$ cat src/rtl/load_store_unit_if.sv
// Request/response and data-memory bus for the load/store unit.
//   req_*   : core -> unit access request (valid/ready handshake)
//   resp_*  : unit -> core completion pulse, load data and exception flag
//   mem_*   : unit <-> word-addressed data memory (asynchronous read)
// Modport slave is the unit side; master is the core/memory side.
interface load_store_unit_if;
   logic        req_valid;
   logic        req_ready;
   logic        req_write;
   logic [1:0]  req_size;
   logic        req_unsigned;
   logic [31:0] req_addr;
   logic [31:0] req_wdata;
   logic        resp_valid;
   logic [31:0] resp_rdata;
   logic        resp_exc;
   logic [31:0] mem_address;
   logic        mem_write;
   logic [31:0] mem_write_data;
   logic [31:0] mem_read_data;

   modport slave (
      input  req_valid, req_write, req_size, req_unsigned, req_addr, req_wdata,
      output req_ready,
      output resp_valid, resp_rdata, resp_exc,
      output mem_address, mem_write, mem_write_data,
      input  mem_read_data
   );

   modport master (
      output req_valid, req_write, req_size, req_unsigned, req_addr, req_wdata,
      input  req_ready,
      input  resp_valid, resp_rdata, resp_exc,
      input  mem_address, mem_write, mem_write_data,
      output mem_read_data
   );
endinterface

$ cat src/rtl/load_store_unit.sv
// Load/store unit between the core's load/store control and a word-only data memory.
// Adds sign/zero-extended byte and halfword loads, byte/halfword stores via a
// read-modify-write, and blocks misaligned or illegal-size accesses.
// Ports:
//   clk  : clock, rising edge
//   rst  : synchronous active-high reset
//   bus  : load_store_unit_if.slave (request, response and memory signals)
// Parameter BIG_ENDIAN selects byte-lane order within a word.
module load_store_unit #(
   parameter bit BIG_ENDIAN = 1'b0
) (
   input logic              clk,
   input logic              rst,
   load_store_unit_if.slave bus
);

   typedef enum logic [1:0] {StIdle, StRmw, StResp} state_e;

   state_e      state_q;
   // Only the fields still needed after the accept cycle are latched.
   logic [31:0] addr_q;
   logic [1:0]  size_q;
   logic [15:0] wdata_q;
   logic [31:0] merge_q;
   logic [31:0] rdata_q;
   logic        valid_q;
   logic        exc_q;

   logic        accept;
   logic        illegal;
   logic        sub_store;
   logic [1:0]  byte_lane;
   logic        half_lane;
   logic [1:0]  byte_lane_q;
   logic        half_lane_q;
   logic [7:0]  load_byte;
   logic [15:0] load_half;
   logic [31:0] load_ext;
   logic [31:0] merged;

   assign accept    = bus.req_valid & bus.req_ready;
   assign illegal   = (bus.req_size == 2'b11) ||
                      (bus.req_size == 2'b01 && bus.req_addr[0]) ||
                      (bus.req_size == 2'b10 && bus.req_addr[1:0] != 2'b00);
   assign sub_store = bus.req_write & ~bus.req_size[1];

   // Big-endian puts the lowest-addressed byte/half in the most significant lane.
   assign byte_lane   = BIG_ENDIAN ? ~bus.req_addr[1:0] : bus.req_addr[1:0];
   assign half_lane   = BIG_ENDIAN ? ~bus.req_addr[1]   : bus.req_addr[1];
   assign byte_lane_q = BIG_ENDIAN ? ~addr_q[1:0]       : addr_q[1:0];
   assign half_lane_q = BIG_ENDIAN ? ~addr_q[1]         : addr_q[1];

   always_comb begin
      load_byte = bus.mem_read_data[{byte_lane, 3'b000} +: 8];
      load_half = bus.mem_read_data[{half_lane, 4'b0000} +: 16];
      case (bus.req_size)
         2'b00:   load_ext = bus.req_unsigned ? {24'h0, load_byte}
                                              : {{24{load_byte[7]}}, load_byte};
         2'b01:   load_ext = bus.req_unsigned ? {16'h0, load_half}
                                              : {{16{load_half[15]}}, load_half};
         default: load_ext = bus.mem_read_data;
      endcase
   end

   always_comb begin
      merged = merge_q;
      if (size_q == 2'b00) begin
         merged[{byte_lane_q, 3'b000} +: 8] = wdata_q[7:0];
      end else begin
         merged[{half_lane_q, 4'b0000} +: 16] = wdata_q;
      end
   end

   always_comb begin
      bus.req_ready      = (state_q == StIdle) & ~rst;
      bus.mem_address    = (state_q == StIdle) ? {bus.req_addr[31:2], 2'b00}
                                               : {addr_q[31:2], 2'b00};
      bus.mem_write_data = (state_q == StRmw) ? merged : bus.req_wdata;
      bus.mem_write      = 1'b0;
      if (!rst) begin
         if (state_q == StRmw) begin
            bus.mem_write = 1'b1;
         end else if (accept && bus.req_write && !illegal && bus.req_size == 2'b10) begin
            bus.mem_write = 1'b1;
         end
      end
      // Gating by rst drops a pending response pulse when reset lands in RESP.
      bus.resp_valid = valid_q & ~rst;
      bus.resp_exc   = exc_q;
      bus.resp_rdata = rdata_q;
   end

   always_ff @(posedge clk) begin
      if (rst) begin
         state_q <= StIdle;
         addr_q  <= 32'h0;
         size_q  <= 2'b00;
         wdata_q <= 16'h0;
         merge_q <= 32'h0;
         rdata_q <= 32'h0;
         valid_q <= 1'b0;
         exc_q   <= 1'b0;
      end else begin
         valid_q <= 1'b0;
         case (state_q)
            StIdle: begin
               if (accept) begin
                  addr_q  <= bus.req_addr;
                  size_q  <= bus.req_size;
                  wdata_q <= bus.req_wdata[15:0];
                  if (illegal) begin
                     exc_q   <= 1'b1;
                     valid_q <= 1'b1;
                     state_q <= StResp;
                  end else if (sub_store) begin
                     merge_q <= bus.mem_read_data;
                     exc_q   <= 1'b0;
                     state_q <= StRmw;
                  end else begin
                     if (!bus.req_write) begin
                        rdata_q <= load_ext;
                     end
                     exc_q   <= 1'b0;
                     valid_q <= 1'b1;
                     state_q <= StResp;
                  end
               end
            end
            StRmw: begin
               valid_q <= 1'b1;
               state_q <= StResp;
            end
            default: begin
               state_q <= StIdle;
            end
         endcase
      end
   end

endmodule

$ cat src/flat_wrapper.sv
// flat-port wrapper written by rule: the top's interface ports become plain ports
module load_store_unit_flat 
#(
   parameter bit BIG_ENDIAN = 1'b0
)
  (clk, rst, bus_req_valid, bus_req_write, bus_req_size, bus_req_unsigned, bus_req_addr, bus_req_wdata, bus_req_ready, bus_resp_valid, bus_resp_rdata, bus_resp_exc, bus_mem_address, bus_mem_write, bus_mem_write_data, bus_mem_read_data);
  load_store_unit_if bus_i ();
  input logic clk;
  input logic rst;
  input wire logic [$bits(bus_i.req_valid)-1:0] bus_req_valid;
  input wire logic [$bits(bus_i.req_write)-1:0] bus_req_write;
  input wire logic [$bits(bus_i.req_size)-1:0] bus_req_size;
  input wire logic [$bits(bus_i.req_unsigned)-1:0] bus_req_unsigned;
  input wire logic [$bits(bus_i.req_addr)-1:0] bus_req_addr;
  input wire logic [$bits(bus_i.req_wdata)-1:0] bus_req_wdata;
  output wire logic [$bits(bus_i.req_ready)-1:0] bus_req_ready;
  output wire logic [$bits(bus_i.resp_valid)-1:0] bus_resp_valid;
  output wire logic [$bits(bus_i.resp_rdata)-1:0] bus_resp_rdata;
  output wire logic [$bits(bus_i.resp_exc)-1:0] bus_resp_exc;
  output wire logic [$bits(bus_i.mem_address)-1:0] bus_mem_address;
  output wire logic [$bits(bus_i.mem_write)-1:0] bus_mem_write;
  output wire logic [$bits(bus_i.mem_write_data)-1:0] bus_mem_write_data;
  input wire logic [$bits(bus_i.mem_read_data)-1:0] bus_mem_read_data;
  assign bus_i.req_valid = bus_req_valid;
  assign bus_i.req_write = bus_req_write;
  assign bus_i.req_size = bus_req_size;
  assign bus_i.req_unsigned = bus_req_unsigned;
  assign bus_i.req_addr = bus_req_addr;
  assign bus_i.req_wdata = bus_req_wdata;
  assign bus_req_ready = bus_i.req_ready;
  assign bus_resp_valid = bus_i.resp_valid;
  assign bus_resp_rdata = bus_i.resp_rdata;
  assign bus_resp_exc = bus_i.resp_exc;
  assign bus_mem_address = bus_i.mem_address;
  assign bus_mem_write = bus_i.mem_write;
  assign bus_mem_write_data = bus_i.mem_write_data;
  assign bus_i.mem_read_data = bus_mem_read_data;
  load_store_unit #(.BIG_ENDIAN(BIG_ENDIAN)) u_core (.clk(clk), .rst(rst), .bus(bus_i));
endmodule
$ cat config.mk
export PLATFORM = ihp-sg13g2
export DESIGN_NAME = load_store_unit_flat
export DESIGN_NICKNAME = d
export VERILOG_FILES = /design/src/rtl/load_store_unit_if.sv /design/src/rtl/load_store_unit.sv /design/src/flat_wrapper.sv
export SDC_FILE = /design/constraint.sdc
export NUM_CORES = 1
export LEC_CHECK = 0
export ABC_AREA = 1
export BUFFER_PORTS_ARGS = -buffer_cell sg13g2_buf_2
export CORE_ASPECT_RATIO = 0.7
export CORE_MARGIN = 30
export CORE_UTILIZATION = 59
export DETAILED_ROUTE_END_ITERATION = 10
export GPL_ROUTABILITY_DRIVEN = 0
export GPL_TIMING_DRIVEN = 0
export PLACE_DENSITY = 0.95
export SYNTH_ARGS = -nofsm -noshare
export SYNTH_HDL_FRONTEND = slang
export SYNTH_SLANG_ARGS = --single-unit
$ cat constraint.sdc
create_clock -name clk -period 1.9 [get_ports clk]
set_input_delay 0 -clock clk [delete_from_list [all_inputs] [get_ports clk]]
set_output_delay 0 -clock clk [all_outputs]
set_load 0.02 [all_outputs]
$ cat ihp-sg13g2_excerpts/config.mk
# From ihp-sg13g2/config.mk (excerpt)
# The design's config.mk overrides what is set with ?=.
export DONT_USE_CELLS += \
sg13g2_lgcp_1 \
sg13g2_sighold \
sg13g2_slgcp_1 \
sg13g2_dfrbp_2
export IO_PLACER_V ?= Metal2
export IO_PLACER_H ?= Metal3
export CORE_MARGIN ?= 17.5
export PLACE_DENSITY ?= 0.65
export MIN_ROUTING_LAYER    ?= Metal2
export MAX_ROUTING_LAYER    ?= Metal5
$ cat ihp-sg13g2_excerpts/tech.lef
# From ihp-sg13g2/lef/sg13g2_tech.lef (excerpt)
LAYER Metal1
  TYPE ROUTING ;
  DIRECTION HORIZONTAL ;
  PITCH 0.42 ;
  WIDTH 0.16 ;
END Metal1
LAYER Metal2
  TYPE ROUTING ;
  DIRECTION VERTICAL ;
  PITCH 0.48 ;
  WIDTH 0.20 ;
END Metal2
LAYER Metal3
  TYPE ROUTING ;
  DIRECTION HORIZONTAL ;
  PITCH 0.42 ;
  WIDTH 0.20 ;
END Metal3
LAYER Metal4
  TYPE ROUTING ;
  DIRECTION VERTICAL ;
  PITCH 0.48 ;
  WIDTH 0.20 ;
END Metal4
LAYER Metal5
  TYPE ROUTING ;
  DIRECTION HORIZONTAL ;
  PITCH 0.42 ;
  WIDTH 0.20 ;
END Metal5
# From ihp-sg13g2/lef/sg13g2_stdcell.lef (excerpt)
SITE CoreSite
  CLASS CORE ;
  SIZE 0.48 BY 3.78 ;
END CoreSite
$ cat ihp-sg13g2_excerpts/setRC.tcl
# From ihp-sg13g2/setRC.tcl (excerpt)
# Resistance in kohm and capacitance in pF, per um of wire. Final timing uses extracted values instead.
set_layer_rc -layer Metal2 -resistance 2.53519E-03 -capacitance 1.69121E-04
set_layer_rc -layer Metal3 -resistance 1.54329E-03 -capacitance 1.82832E-04
set_layer_rc -layer Metal4 -resistance 6.31424E-04 -capacitance 1.66454E-04
set_layer_rc -layer Metal5 -resistance 6.84051E-04 -capacitance 8.57431E-05
set_wire_rc -signal -resistance 2.07259E-03 -capacitance 1.73072E-04
set_wire_rc -clock -resistance 2.48603E-03 -capacitance 1.44812E-04
$ cat ihp-sg13g2_excerpts/cells.lib
/* Parts of the Liberty data used for synthesis and timing (excerpt, values as in the source).
   Cells: for some kinds of gate, the type with the most instances after synthesis of run 1. Some
   cells of the worst setup path after layout of run 1 are included. Delay tables are given for some
   arcs of that path, cut to the rows and columns near its slews and loads. Of an arc's conditions,
   only those that set its delay on the path are kept. The other tables are samples, cut to their
   first index points. Everything else is left out. */
/* ihp-sg13g2/lib/sg13g2_stdcell_typ_1p20V_25C.lib */
library (sg13g2_stdcell_typ_1p20V_25C) {
  delay_model : table_lookup;
  capacitive_load_unit (1,pf);
  leakage_power_unit : "1pW";
  time_unit : "1ns";
  voltage_unit : "1V";
  input_threshold_pct_fall : 50;
  input_threshold_pct_rise : 50;
  nom_temperature : 25;
  nom_voltage : 1.2;
  output_threshold_pct_fall : 50;
  output_threshold_pct_rise : 50;
  slew_lower_threshold_pct_fall : 20;
  slew_lower_threshold_pct_rise : 20;
  slew_upper_threshold_pct_fall : 80;
  slew_upper_threshold_pct_rise : 80;
  operating_conditions (sg13g2_stdcell_typ_1p20V_25C) {
    process : 1;
    temperature : 25;
    voltage : 1.2;
  }
  power_lut_template (POWER_7x7ds1) {
    variable_1 : input_transition_time;
    variable_2 : total_output_net_capacitance;
  }
  lu_table_template (TIMING_DELAY_7x7ds1) {
    variable_1 : input_net_transition;
    variable_2 : total_output_net_capacitance;
  }
  cell (sg13g2_a21oi_1) {
    area : 9.072;
    cell_leakage_power : 114.477;
    pin (Y) {
      direction : "output";
      function : "!((A1*A2)+B1)";
    }
    pin (A1) {
      direction : "input";
      capacitance : 0.00301392;
      rise_capacitance : 0.00298592;
      fall_capacitance : 0.00304192;
    }
    pin (A2) {
      direction : "input";
      capacitance : 0.00304949;
      rise_capacitance : 0.00309582;
      fall_capacitance : 0.00300316;
    }
    pin (B1) {
      direction : "input";
      capacitance : 0.00287829;
      rise_capacitance : 0.0029488;
      fall_capacitance : 0.00280779;
    }
  }
  cell (sg13g2_a22oi_1) {
    area : 10.8486;
    pin (Y) {
      direction : "output";
      function : "!((A1*A2)+(B1*B2))";
      timing () {
        related_pin : "B1";
        timing_sense : negative_unate;
        timing_type : combinational;
        when : "(A1 * !A2)";
        cell_fall (TIMING_DELAY_7x7ds1) {
          index_1 ("0.0966, 0.174");
          index_2 ("0.001, 0.0234, 0.039");
          values ( \
            "0.0650739, 0.169775, 0.234439", \
            "0.0807496, 0.201356, 0.269038" \
          );
        }
      }
    }
    pin (A1) {
      direction : "input";
      capacitance : 0.00310361;
      rise_capacitance : 0.00308057;
      fall_capacitance : 0.00312665;
    }
    pin (A2) {
      direction : "input";
      capacitance : 0.00309569;
      rise_capacitance : 0.00314706;
      fall_capacitance : 0.00304433;
    }
    pin (B1) {
      direction : "input";
      capacitance : 0.00303787;
      rise_capacitance : 0.00317505;
      fall_capacitance : 0.0029007;
    }
    pin (B2) {
      direction : "input";
      capacitance : 0.00301539;
      rise_capacitance : 0.00307879;
      fall_capacitance : 0.002952;
    }
  }
  cell (sg13g2_buf_1) {
    area : 7.2576;
    pin (X) {
      direction : "output";
      function : "A";
      timing () {
        related_pin : "A";
        timing_sense : positive_unate;
        timing_type : combinational;
        cell_fall (TIMING_DELAY_7x7ds1) {
          index_1 ("0.0186, 0.0966, 0.174");
          index_2 ("0.0234, 0.039, 0.0648");
          values ( \
            "0.107891, 0.142774, 0.200168", \
            "0.142136, 0.177085, 0.234525", \
            "0.163464, 0.198522, 0.256115" \
          );
        }
      }
    }
    pin (A) {
      direction : "input";
      capacitance : 0.00226339;
      rise_capacitance : 0.00229273;
      fall_capacitance : 0.00223405;
    }
  }
  cell (sg13g2_buf_2) {
    area : 9.072;
    pin (X) {
      direction : "output";
      function : "A";
      timing () {
        related_pin : "A";
        timing_sense : positive_unate;
        timing_type : combinational;
        cell_fall (TIMING_DELAY_7x7ds1) {
          index_1 ("0.0966, 0.174");
          index_2 ("0.001, 0.0468");
          values ( \
            "0.0973287, 0.160149", \
            "0.121182, 0.185907" \
          );
        }
      }
    }
    pin (A) {
      direction : "input";
      capacitance : 0.00261926;
      rise_capacitance : 0.002663;
      fall_capacitance : 0.00257552;
    }
  }
  cell (sg13g2_dfrbpq_1) {
    area : 48.9888;
    pin (Q) {
      direction : "output";
      function : "IQ";
      timing () {
        related_pin : "CLK";
        timing_sense : non_unate;
        timing_type : rising_edge;
        cell_rise (TIMING_DELAY_7x7ds1) {
          index_1 ("0.0186, 0.0966, 0.174");
          index_2 ("0.0234, 0.039, 0.0648");
          values ( \
            "0.221556, 0.264872, 0.336742", \
            "0.259702, 0.303134, 0.374646", \
            "0.28525, 0.328671, 0.400172" \
          );
        }
      }
    }
    pin (CLK) {
      direction : "input";
      capacitance : 0.00276968;
      rise_capacitance : 0.00296935;
      fall_capacitance : 0.00253673;
    }
    pin (D) {
      direction : "input";
      capacitance : 0.00141962;
      rise_capacitance : 0.00140953;
      fall_capacitance : 0.00142972;
    }
    pin (RESET_B) {
      direction : "input";
      capacitance : 0.00508666;
      rise_capacitance : 0.00509659;
      fall_capacitance : 0.00507838;
    }
    ff (IQ,IQN) {
      clear : "RESET_B'";
      clocked_on : "CLK";
      next_state : "D";
    }
  }
  cell (sg13g2_inv_1) {
    area : 5.4432;
    cell_leakage_power : 63.0032;
    pin (Y) {
      direction : "output";
      function : "!(A)";
      timing () {
        related_pin : "A";
        timing_sense : negative_unate;
        timing_type : combinational;
        cell_fall (TIMING_DELAY_7x7ds1) {
          index_1 ("0.0966, 0.174");
          index_2 ("0.0234, 0.039, 0.0648");
          values ( \
            "0.11785, 0.155482, 0.21366", \
            "0.151895, 0.196172, 0.259858" \
          );
        }
      }
    }
    pin (A) {
      direction : "input";
      capacitance : 0.00286745;
      rise_capacitance : 0.0029192;
      fall_capacitance : 0.00281571;
    }
  }
  cell (sg13g2_inv_2) {
    area : 7.2576;
    pin (Y) {
      direction : "output";
      function : "!(A)";
      timing () {
        related_pin : "A";
        timing_sense : negative_unate;
        timing_type : combinational;
        cell_fall (TIMING_DELAY_7x7ds1) {
          index_1 ("0.0966, 0.174");
          index_2 ("0.001, 0.0468, 0.078");
          values ( \
            "0.0342181, 0.117249, 0.15504", \
            "0.0429622, 0.15119, 0.195612" \
          );
        }
      }
    }
    pin (A) {
      direction : "input";
      capacitance : 0.00567488;
      rise_capacitance : 0.0057764;
      fall_capacitance : 0.00557335;
    }
  }
  cell (sg13g2_nor2_2) {
    area : 10.8864;
    pin (Y) {
      direction : "output";
      function : "!(A+B)";
      timing () {
        related_pin : "A";
        timing_sense : negative_unate;
        timing_type : combinational;
        cell_rise (TIMING_DELAY_7x7ds1) {
          index_1 ("0.0966, 0.174");
          index_2 ("0.0234, 0.039, 0.0648");
          values ( \
            "0.136898, 0.183051, 0.258155", \
            "0.16073, 0.209575, 0.286174" \
          );
        }
      }
    }
    pin (A) {
      direction : "input";
      capacitance : 0.00580332;
      rise_capacitance : 0.0057576;
      fall_capacitance : 0.00584904;
    }
    pin (B) {
      direction : "input";
      capacitance : 0.00560432;
      rise_capacitance : 0.00575112;
      fall_capacitance : 0.00545751;
    }
  }
  cell (sg13g2_o21ai_1) {
    area : 9.072;
    cell_leakage_power : 126.64;
    pin (Y) {
      direction : "output";
      function : "!((A1+A2)*B1)";
      internal_power () {
        related_pin : "B1";
        rise_power (POWER_7x7ds1) {
          index_1 ("0.0186, 0.0966, 0.174");
          index_2 ("0.001, 0.0234, 0.039");
          values ( \
            "0.00172614, 0.00224959, 0.00224182", \
            "0.00156982, 0.00200902, 0.00204874", \
            "0.00172095, 0.00186158, 0.00200056" \
          );
        }
      }
    }
    pin (A1) {
      direction : "input";
      capacitance : 0.00337155;
      rise_capacitance : 0.00346418;
      fall_capacitance : 0.00327892;
    }
    pin (A2) {
      direction : "input";
      capacitance : 0.0033406;
      rise_capacitance : 0.00352754;
      fall_capacitance : 0.00315366;
    }
    pin (B1) {
      direction : "input";
      capacitance : 0.00320963;
      rise_capacitance : 0.00329962;
      fall_capacitance : 0.00311964;
    }
  }
}
Cells and area after synthesis of run 1, for the excerpt's cell types
{"cell_type": "o21ai_1", "n": 177, "area_um2": 1605.7}
{"cell_type": "a21oi_1", "n": 150, "area_um2": 1360.8}
{"cell_type": "inv_1", "n": 143, "area_um2": 778.4}
{"cell_type": "dfrbpq_1", "n": 118, "area_um2": 5780.7}
{"cell_type": "buf_1", "n": 43, "area_um2": 312.1}
{"cell_type": "a22oi_1", "n": 19, "area_um2": 206.1}
{"cell_type": "buf_2", "n": 12, "area_um2": 108.9}
{"cell_type": "inv_2", "n": 4, "area_um2": 29.0}
{"cell_type": "nor2_2", "n": 2, "area_um2": 21.8}
{"cell_type": "other types (16)", "n": 264, "area_um2": 2418.6}
{"cell_type": "all cells", "n": 932, "area_um2": 12622.1}

Worst setup path after layout of run 1, arc by arc
With extracted wires. A load is pins plus wire; the timer also models wire resistance, so a delay can differ from the table's value at that load.
{"block": "layout_launch", "kind": "register to output", "launch_clk_at_ns": 0.3746}
{"cell_type": "dfrbpq_1", "arc": "CLK->Q", "edge_in_out": "rise->rise", "wire_delay_in_ns": 0.0000, "input_transition_ns": 0.0276, "output_load_pF": 0.0292, "cell_delay_ns": 0.2418}
{"cell_type": "inv_1", "arc": "A->Y", "edge_in_out": "rise->fall", "wire_delay_in_ns": 0.0006, "input_transition_ns": 0.1243, "output_load_pF": 0.0267, "cell_delay_ns": 0.1381}
{"cell_type": "nor2_2", "arc": "A->Y", "edge_in_out": "fall->rise", "wire_delay_in_ns": 0.0010, "input_transition_ns": 0.1034, "output_load_pF": 0.0313, "cell_delay_ns": 0.1620}
{"cell_type": "inv_2", "arc": "A->Y", "edge_in_out": "rise->fall", "wire_delay_in_ns": 0.0010, "input_transition_ns": 0.1553, "output_load_pF": 0.0237, "cell_delay_ns": 0.0913}
{"cell_type": "buf_1", "arc": "A->X", "edge_in_out": "fall->fall", "wire_delay_in_ns": 0.0003, "input_transition_ns": 0.0682, "output_load_pF": 0.0467, "cell_delay_ns": 0.1806}
{"cell_type": "buf_1", "arc": "A->X", "edge_in_out": "fall->fall", "wire_delay_in_ns": 0.0020, "input_transition_ns": 0.1494, "output_load_pF": 0.0308, "cell_delay_ns": 0.1727}
{"cell_type": "buf_1", "arc": "A->X", "edge_in_out": "fall->fall", "wire_delay_in_ns": 0.0008, "input_transition_ns": 0.1020, "output_load_pF": 0.0512, "cell_delay_ns": 0.2051}
{"cell_type": "a21oi_1", "arc": "B1->Y", "edge_in_out": "fall->rise", "wire_delay_in_ns": 0.0007, "input_transition_ns": 0.1629, "output_load_pF": 0.0149, "cell_delay_ns": 0.1822}
{"cell_type": "a22oi_1", "arc": "B1->Y", "edge_in_out": "rise->fall", "wire_delay_in_ns": 0.0003, "input_transition_ns": 0.1611, "output_load_pF": 0.0087, "cell_delay_ns": 0.1187}
{"cell_type": "buf_2", "arc": "A->X", "edge_in_out": "fall->fall", "wire_delay_in_ns": 0.0002, "input_transition_ns": 0.1063, "output_load_pF": 0.0252, "cell_delay_ns": 0.1333}
{"block": "layout_path_end", "arrival_time_ns": 2.0076, "required_ns": 1.9000, "path_slack_ns": -0.1076}

==> impl_metrics.py, run 1 <==
metrics = {
    "placed_design": {
        "dp_hpwl_um": 31700,
        "portBuffers": 197,
        "dp_cells": 1316,
    },
    "critical_path": {
        "cp_data_required_time_ns": 1.90,
        "worstPathCellList": "inv_1, nor2_2, inv_2, buf_1, buf_1, buf_1, a21oi_1, a22oi_1, buf_2",
        "r2r_slack_ns": 0.01,
        "critPathBufInv": 6,
        "worstPathArrival_ns": 2.01,
        "criticalPathCategory": "flop to output pin",
        "cp_max_fo": 8,
        "critPathMaxStageDelay_ns": 0.24,
        "worst_path_max_delay_cell": "dfrbpq_1",
        "cp-start-kind": "flop",
        "cp_common_cell": "buf_1",
        "critPathTopFamily": "buffers and inverters",
        "end_kind": "output pin",
    },
    "synthesis": {
        "synth_area_leaders": "dfrbpq_1, o21ai_1, a21oi_1",
        "syn_area_um2": 12600,
        "yosysTopAreaCellShare": 0.458,
        "ys_types": 25,
        "ys_seq_area_frac": 0.458,
        "yosysWarnings": 1,
        "avgSynthCellArea_um2": 13.5,
        "yosysTopAreaCell": "dfrbpq_1",
        "synthCells": 932,
        "yosys_register_bits": 118,
    },
    "min_path": {
        "hold_path.class": "primary input to flop",
    },
    "power_and_ir_drop": {
        "p_int_uw": 6440,
        "vdd_drop_max_mv": 6.93,
        "pwr_density_cell_nw_per_um2": 446,
        "power_frac_comb": 0.132,
        "seqPwrFrac": 0.428,
        "clock_power_share": 0.440,
        "swShare": 0.233,
        "p_switching_uw": 1960,
        "leakage_uw": 0.356,
    },
    "clock_tree": {
        "clock_sinks": 118,
        "cts_tree": "built",
        "worstSkewPairLatency_ns": 0.38,
        "clockBufferDepth": 3,
        "cts-root-buf": "buf_8",
        "path_clk_slew_ns": 0.03,
        "cts_buffers": 49,
        "ctsHtreeMaxLevel": 5,
    },
    "final_layout": {
        "fin_cells": 1466,
        "drive_gt1_frac": 0.217,
        "mostFrequentLayoutCell": "buf_2",
        "final_cell_mix": "buf_2, o21ai_1, inv_1",
        "fin_util": 0.893,
        "n_antenna_cell": 0,
        "area_growth_pct": 49.1,
        "finalNetCount": 1561,
    },
    "run_status": {
        "outcome": "complete, but fails checks",
        "violations": "max-fanout violations, negative setup slack",
    },
    "die": {
        "pin_count": 203,
        "core_um2": 21100,
        "dieArea_um2": 42800,
        "die_h_um": 182,
        "tap_cells": 0,
        "initial_core_util": 0.599,
        "num_rows": 32,
        "dieWidth_um": 235,
    },
    "drt": {
        "first_pass_iters": 5,
        "drc_errors": 0,
        "first_iter_violations": 1621,
        "routed_via_density": 7.31,
        "wl_um": 59900,
        "avgRoutedWirePerCell_um": 40.9,
        "vias": 10700,
        "ant_nets": 0,
    },
    "timing": {
        "fin_skew_ns": 0.0127,
        "tightestPinTransition_ns": 0.409,
        "hold_viol_final": 0,
        "slew_viol_final": 0,
        "fin_crit_sh": 1.06,
        "drv_fanout": 1,
        "tns_ns": -0.554,
        "postLayoutSetupSlackWorst_ns": -0.108,
        "setup_viol": 11,
        "fmax_mhz": 498,
        "layout_min_cycle_time_ns": 2.01,
        "relSlewSlack": 0.837,
    },
    "global_routing": {
        "grt_pass1_vias": 9884,
        "grt-ovfl-total": 0,
        "grt_max_degree": 17,
        "antenna_found_initial": 0,
        "grt_pass1_wl_um": 81300,
        "grt_usage": 0.173,
    },
    "flow_run": {
        "maxCapViolations": 0,
    },
}
## state kept, by name, indices dropped and copies added (netlist names)
register and cells:
u_core.addr_q 32, u_core.bus.resp_exc 1, u_core.bus.resp_rdata 32, u_core.merge_q 32
u_core.size_q 2, u_core.state_q 2, u_core.valid_q 1, u_core.wdata_q 16
## power by group through the flow
stage,clock network [µW],registers [µW],logic [µW]
floorplan,0,3590,447
global placement,0,3590,744
detailed placement,0,3600,807
CTS,3540,3580,966
global route,3760,3590,1140
finish,3700,3590,1110
## worst min-delay path: cells and delay by family
family	cells	cell delay, ns
compound gates	1	0.07
buf+inv	1	0.07
simple gates	2	0.22
## kinds of logic after synthesis
| logic type | after synthesis | share of synthesized area |
|---|---|---|
| buffers and inverters | 222 | 0.124 |
| AND/OR/NAND/NOR | 244 | 0.166 |
| other | 2 | 0.00115 |
| AO/OA/AOI/OAI | 346 | 0.251 |
| flip-flops | 118 | 0.458 |
## synth_stat cells, drive strengths merged
cell type,count
tielo,1
nor3,6
nand2,67
and2,10
nand4,2
inv,150
o21ai,177
buf,72
tiehi,1
dfrbpq,118
nor2b,51
nand3,59
a22oi,19
nor2,48
nand2b,1
a21oi,150
## through the flow
step	setup slack (ns)	hold WS (ns)	power, µW	cell area [µm²]
5_1_grt	-0.110	0.0294	8490	18800
3_5_place_dp	0.262	0.192	4400	15800
2_1_floorplan	0.903	0.123	4040	13500
3_3_place_gp	0.732	0.188	4340	15300
4_1_cts	0.0370	0.0109	8090	18800
6_report	-0.108	0.0268	8390	18800
## area by class of cell
class / count / area (µm²)
flip-flops and latches: 118 / 5780
multi-input cells: 590 / 5280
repair buffers: 357 / 3770
fillers: 502 / 2250
clock buffers: 49 / 1500
tie cells: 120 / 871
inverters: 150 / 840
plain buffers: 72 / 722
clock inverters: 10 / 54.4
## layer usage
metal   track usage  up-vias  wire (µm)
Metal1            -     4101          -
Metal2        0.387     4733      22000
Metal3        0.250     1602      22500
Metal4       0.0688      285      13100
Metal5      0.00609        -       2250
## what timing repair did
| item | 4_1_cts | 5_1_grt |
|---|---|---|
| endpoints found under the hold margin | 101 | 0 |
| hold buffers | 87 | 0 |
| setup buffers | 0 | 4 |
| endpoints found under the setup margin | 4 | 31 |
| resized for setup | 2 | 16 |
| cloned | 0 | 0 |
| pin swaps | 0 | 3 |
## final timing paths
kind | startpoint | endpoint | depth (start not counted)
max | u_core.state_q[0]$_SDFFE_PP0P_ | bus_mem_write_data[11] | 9
min | bus_req_write | u_core.valid_q$_SDFF_PP0_ | 4
max reg2reg | u_core.state_q[1]$_SDFFE_PP0P_ | u_core.bus.resp_rdata[24]$_SDFFE_PP0P_ | 11
min reg2reg | u_core.merge_q[21]$_SDFFE_PP0P_ | u_core.merge_q[21]$_SDFFE_PP0P_ | 2
Power figures use the tool's default switching activity.
==> run 2, diff against run 1 <==
==> constraint.sdc (replaced) <==
create_clock -name clk -period 1.9 [get_ports clk]
set_input_delay 0.095 -clock clk [delete_from_list [all_inputs] [get_ports clk]]
set_output_delay 0.095 -clock clk [all_outputs]
set_load 0.02 [all_outputs]
==> impl_metrics.py, run 2 (synthesis gave the netlist of run 1 again) <==
metrics = {
    "clock_tree": {
        "path_clk_slew_ns": 0.03,
        "cts_tree": "built",
        "ctsHtreeMaxLevel": 5,
        "cts_buffers": 49,
        "clock_sinks": 118,
        "worstSkewPairLatency_ns": 0.38,
        "cts-root-buf": "buf_8",
        "clockBufferDepth": 3,
    },
    "global_routing": {
        "grt_max_degree": 17,
        "antenna_found_initial": 0,
        "grt_pass1_vias": 9735,
        "grt-ovfl-total": 0,
        "grt_pass1_wl_um": 78100,
        "grt_usage": 0.165,
    },
    "die": {
        "dieWidth_um": 235,
        "initial_core_util": 0.599,
        "dieArea_um2": 42800,
        "core_um2": 21100,
        "tap_cells": 0,
        "num_rows": 32,
        "die_h_um": 182,
        "pin_count": 203,
    },
    "final_layout": {
        "final_area_um2": 18700,
        "drive_gt1_frac": 0.221,
        "final_cell_mix": "buf_2, o21ai_1, inv_1",
        "fin_cells": 1454,
        "mostFrequentLayoutCell": "buf_2",
        "area_growth_pct": 47.9,
        "finalNetCount": 1549,
        "n_antenna_cell": 0,
    },
    "power_and_ir_drop": {
        "p_int_uw": 6420,
        "fin_total_pwr_uw": 8410,
        "leakage_uw": 0.356,
        "swShare": 0.237,
        "p_switching_uw": 1990,
        "seqPwrFrac": 0.427,
        "vdd_drop_max_mv": 9.51,
        "clock_power_share": 0.442,
        "pwr_density_cell_nw_per_um2": 451,
        "power_frac_comb": 0.131,
    },
    "flow_run": {
        "maxCapViolations": 0,
    },
    "timing": {
        "hold_viol_final": 0,
        "postLayoutSetupSlackWorst_ns": -0.0865,
        "setup_viol": 7,
        "drv_fanout": 1,
        "tns_ns": -0.299,
        "tightestPinTransition_ns": 0.394,
        "slew_viol_final": 0,
        "fin_skew_ns": 0.00897,
        "relSlewSlack": 0.843,
        "fin_crit_sh": 1.05,
        "layout_min_cycle_time_ns": 1.99,
        "fmax_mhz": 503,
    },
    "placed_design": {
        "dpl_cell_area_um2": 15800,
        "portBuffers": 197,
        "dp_cells": 1316,
        "dp_slack_ns": 0.167,
        "dp_hpwl_um": 31700,
    },
    "critical_path": {
        "criticalPathCategory": "flop to output pin",
        "r2r-end": "u_core.bus.resp_rdata[2]$_SDFFE_PP0P_",
        "worstPathArrival_ns": 1.89,
        "r2r_slack_ns": 0.06,
        "ff2ff_path_depth": 10,
        "cp-start-kind": "flop",
        "end_kind": "output pin",
        "reg2reg_from": "u_core.state_q[1]$_SDFFE_PP0P_",
        "crit_start": "u_core.addr_q[1]$_SDFFE_PP0P_",
        "cp_data_required_time_ns": 1.80,
        "cp-endpoint": "bus_mem_write_data[29]",
        "cp_max_fo": 8,
    },
    "drt": {
        "ant_nets": 0,
        "first_pass_iters": 7,
        "vias": 10800,
        "first_iter_violations": 1719,
        "drc_errors": 0,
        "routed_via_density": 7.43,
        "avgRoutedWirePerCell_um": 41.8,
        "wl_um": 60700,
    },
    "min_path": {
        "hold_path.class": "primary input to flop",
        "whs_path_depth": 3,
    },
    "run_status": {
        "outcome": "complete, but fails checks",
        "violations": "max-fanout violations, negative setup slack",
    },
}
==> run 2: what timing repair did <==
| item | 4_1_cts | 5_1_grt |
|---|---|---|
| hold endpoints to repair | 79 | 0 |
| gates cloned | 0 | 0 |
| hold buffers | 76 | 0 |
| resized for setup | 4 | 20 |
| pin swaps | 0 | 4 |
| endpoints found under the setup margin | 12 | 23 |
| setup buffers | 0 | 3 |
==> run 2: cell type report <==
cell class / instances / area (µm²)
Sequential cell: 118 / 5780
Multi-Input combinational cell: 590 / 5290
Timing Repair Buffer: 345 / 3590
Fill cell: 548 / 2410
Clock buffer: 49 / 1500
Tie cell: 120 / 871
Inverter: 150 / 844
Buffer: 72 / 724
Clock inverter: 10 / 54.4
==> run 2: through the flow <==
step / util / hold slack, ns
2_1_floorplan: - / 0.218
3_3_place_gp: 0.724 / 0.278
3_5_place_dp: 0.748 / 0.287
4_1_cts: 0.881 / 0.00220
5_1_grt: 0.886 / 0.00998
6_report: 0.886 / 0.0320
==> run 2: worst min path at each step <==
stage / slack (ns) / end / startpoint
4_1_cts: 0.002 / u_core.merge_q[22]$_SDFFE_PP0P_ / bus_mem_read_data[22]
3_3_place_gp: 0.28 / u_core.bus.resp_exc$_SDFFE_PP0P_ / u_core.bus.resp_exc$_SDFFE_PP0P_
2_1_floorplan: 0.22 / u_core.wdata_q[13]$_SDFFE_PP0P_ / bus_req_wdata[13]
5_1_grt: 0.01 / u_core.merge_q[22]$_SDFFE_PP0P_ / bus_mem_read_data[22]
6_report: 0.03 / u_core.merge_q[15]$_SDFFE_PP0P_ / bus_mem_read_data[15]
3_5_place_dp: 0.29 / u_core.addr_q[6]$_SDFFE_PP0P_ / bus_req_addr[6]
==> run 2: power by group through the flow <==
stage / clock network, µW / registers [µW] / logic [µW]
finish: 3720 / 3590 / 1110
global route: 3770 / 3590 / 1130
CTS: 3540 / 3580 / 951
detailed placement: 0 / 3600 / 807
global placement: 0 / 3590 / 744
floorplan: 0 / 3590 / 447
==> run 2: routing by layer <==
metal / track usage / wire length (µm) / up-vias
Metal5: 0.00641 / 2190 / -
Metal4: 0.0595 / 13300 / 380
Metal3: 0.239 / 22800 / 1623
Metal2: 0.376 / 22400 / 4732
Metal1: - / - / 4066
==> run 2: critical path, cell delays in order, from the launching register on <==
cell and delay, ns:
dfrbpq_1 0.20, buf_4 0.10, buf_4 0.12, inv_4 0.04, buf_4 0.12, buf_2 0.11, buf_4 0.15, a21oi_1 0.14
o21ai_1 0.13, nand3_1 0.18, o21ai_1 0.08, buf_2 0.14
==> run 3, diff against run 2 <==
--- a/config.mk
+++ b/config.mk
@@ -5,11 +5,10 @@
 export SDC_FILE = /design/constraint.sdc
 export NUM_CORES = 1
 export LEC_CHECK = 0
-export ABC_AREA = 1
 export BUFFER_PORTS_ARGS = -buffer_cell sg13g2_buf_2
 export CORE_ASPECT_RATIO = 0.7
 export CORE_MARGIN = 30
-export CORE_UTILIZATION = 59
+export CORE_UTILIZATION = 58
 export DETAILED_ROUTE_END_ITERATION = 10
 export GPL_ROUTABILITY_DRIVEN = 0
 export GPL_TIMING_DRIVEN = 0
==> impl_metrics.py, run 3 <==
metrics = {
    "flow_run": {
        "maxCapViolations": 0,
    },
    "final_layout": {
        "final_area_um2": 18000,
        "fin_util": 0.898,
        "ff_latch_area_um2": 5780,
        "final_cell_mix": "buf_2, nand2_1, tiehi",
        "n_antenna_cell": 0,
        "multi_input_area_um2": 5340,
        "area_growth_pct": 50.1,
        "drive_gt1_frac": 0.225,
        "nFillCells": 495,
        "mostFrequentLayoutCell": "buf_2",
        "finalNetCount": 1384,
    },
    "critical_path": {
        "criticalPathCategory": "flop to output pin",
        "worstPathCellList": "nor2_1, buf_2, buf_4, buf_2, buf_8, nand3b_1, o21ai_1, a221oi_1, a21o_1, buf_2",
        "critPathMaxStageDelay_ns": 0.22,
        "worstPathArrival_ns": 1.88,
        "cp-start-kind": "flop",
        "end_kind": "output pin",
        "critPathBufInv": 5,
        "worst_path_max_delay_cell": "dfrbpq_1",
        "critPathTopFamily": "buffers and inverters",
        "cp_common_cell": "buf_2",
        "cp_data_required_time_ns": 1.80,
        "cp_max_fo": 8,
    },
    "timing": {
        "setup_viol": 7,
        "hold_viol_final": 0,
        "fin_hold_ws_ns": 0.0719,
        "postLayoutSetupSlackWorst_ns": -0.0769,
        "drv_fanout": 1,
        "fin_crit_sh": 1.04,
        "slew_viol_final": 0,
        "relSlewSlack": 0.814,
        "fmax_mhz": 506,
        "layout_min_cycle_time_ns": 1.98,
        "tightestPinTransition_ns": 0.465,
        "fin_skew_ns": 0.0125,
    },
    "synthesis": {
        "synth_common_cells": "nand2_1, dfrbpq_1, o21ai_1",
        "synth_area_leaders": "dfrbpq_1, nand2_1, o21ai_1",
        "yosysWarnings": 1,
        "ys_seq_area_frac": 0.481,
        "syn_area_um2": 12000,
        "synthCells": 773,
        "yosysTopAreaCell": "dfrbpq_1",
        "ys_types": 30,
        "yosysTopAreaCellShare": 0.481,
        "avgSynthCellArea_um2": 15.5,
        "yosys_register_bits": 118,
        "synth.most_common_cell": "nand2_1",
        "synth-main-ff-cell": "dfrbpq_1",
    },
    "power_and_ir_drop": {
        "leakage_uw": 0.325,
        "vdd_drop_max_mv": 9.57,
        "fin_total_pwr_uw": 8280,
        "pwr_density_cell_nw_per_um2": 459,
    },
    "global_routing": {
        "grt_pass1_vias": 8740,
        "grt-ovfl-total": 0,
        "grt_max_degree": 17,
        "antenna_found_initial": 0,
        "grt_pass1_wl_um": 75500,
        "grt_usage": 0.163,
    },
    "die": {
        "die_h_um": 180,
        "core_um2": 20100,
        "initial_core_util": 0.598,
        "tap_cells": 0,
        "pin_count": 203,
        "dieArea_um2": 41900,
        "dieWidth_um": 232,
        "num_rows": 31,
    },
    "clock_tree": {
        "cts_tree": "built",
        "clockBufferDepth": 3,
        "cts_buffers": 49,
        "worstSkewPairLatency_ns": 0.37,
        "path_clk_slew_ns": 0.03,
        "clock_sinks": 118,
        "ctsHtreeMaxLevel": 5,
        "cts-root-buf": "buf_8",
    },
    "run_status": {
        "violations": "max-fanout violations, negative setup slack",
        "outcome": "complete, but fails checks",
    },
    "min_path": {
        "hold_path.class": "primary input to flop",
    },
    "placed_design": {
        "dp_slack_ns": 0.236,
        "portBuffers": 196,
        "dp_hpwl_um": 31000,
        "dpl_cell_area_um2": 15100,
    },
    "drt": {
        "routed_via_density": 7.46,
        "vias": 9622,
        "drc_errors": 0,
        "ant_nets": 0,
        "wl_metal2_um": 22200,
        "dr.max_layer_used": "Metal5",
        "metal3_length_um": 21800,
        "first_iter_violations": 1469,
        "wl_um": 57200,
        "route.metal4.wl_um": 12000,
        "first_pass_iters": 5,
        "avgRoutedWirePerCell_um": 44.4,
    },
}
-- run 3: final timing paths --
path	from	end	slack (ns)	cells past startpoint
hold / removal	bus_req_addr[0]	u_core.addr_q[0]$_SDFFE_PP0P_	0.07	3
setup / recovery	u_core.size_q[0]$_SDFFE_PP0P_	bus_mem_write_data[14]	-0.08	10
setup reg to reg	u_core.state_q[0]$_SDFFE_PP0P_	u_core.merge_q[16]$_SDFFE_PP0P_	0	10
hold reg to reg	u_core.merge_q[6]$_SDFFE_PP0P_	u_core.merge_q[6]$_SDFFE_PP0P_	0.31	2
-- run 3: per-stage QoR --
step	setup TNS (ns)	instances
3_3_place_gp	0	1087
4_1_cts	0	1286
3_5_place_dp	0	1148
5_1_grt	-0.522	1289
6_report	-0.168	1289
2_1_floorplan	0	891
-- run 3: worst reg2reg max path: stages, from the launching register on --
cell	delay (ns)
dfrbpq_1	0.24
nor3_2	0.20
buf_1	0.12
nand2_2	0.13
or2_1	0.14
buf_2	0.12
inv_2	0.10
buf_4	0.13
buf_1	0.22
nand2_1	0.18
a21oi_1	0.16
-- run 3: cells by family (layout without fill, tap and decap cells) --
kind of cell | after synthesis | count (layout) | synth area share
buffers and inverters | 123 | 521 | 0.0743
AND/OR/NAND/NOR | 244 | 244 | 0.168
other | 2 | 120 | 0.00121
multiplexers | 33 | 33 | 0.0498
AO/OA/AOI/OAI | 253 | 253 | 0.226
flip-flops | 118 | 118 | 0.481
-- run 3: final cells by class --
type | instances | share of cell area
sequential | 118 | 0.321
inverter | 51 | 0.0156
clock buffer | 49 | 0.0834
multi-input combinational | 530 | 0.296
timing repair buffer | 339 | 0.199
buffer | 72 | 0.0341
tie | 120 | 0.0483
clock inverter | 10 | 0.00302
-- run 3: what timing repair did --
item,4_1_cts,5_1_grt
hold buffers,79,0
setup buffers,0,3
gates resized for setup,8,16
setup endpoints to repair,25,29
pin swaps,0,4
hold endpoints to repair,87,0
-- run 3: power breakdown --
part           switching [µW]  internal, µW  total (µW)
sequential               67.3          3510        3580
combinational             616           413        1030
clock                    1160          2510        3670
total                    1850          6430        8280
-- run 3: layer usage --
layer / vias to the layer above / global-route usage
Metal5: - / 0.00253
Metal4: 195 / 0.0541
Metal3: 1422 / 0.237
Metal2: 4348 / 0.382
Metal1: 3657 / -
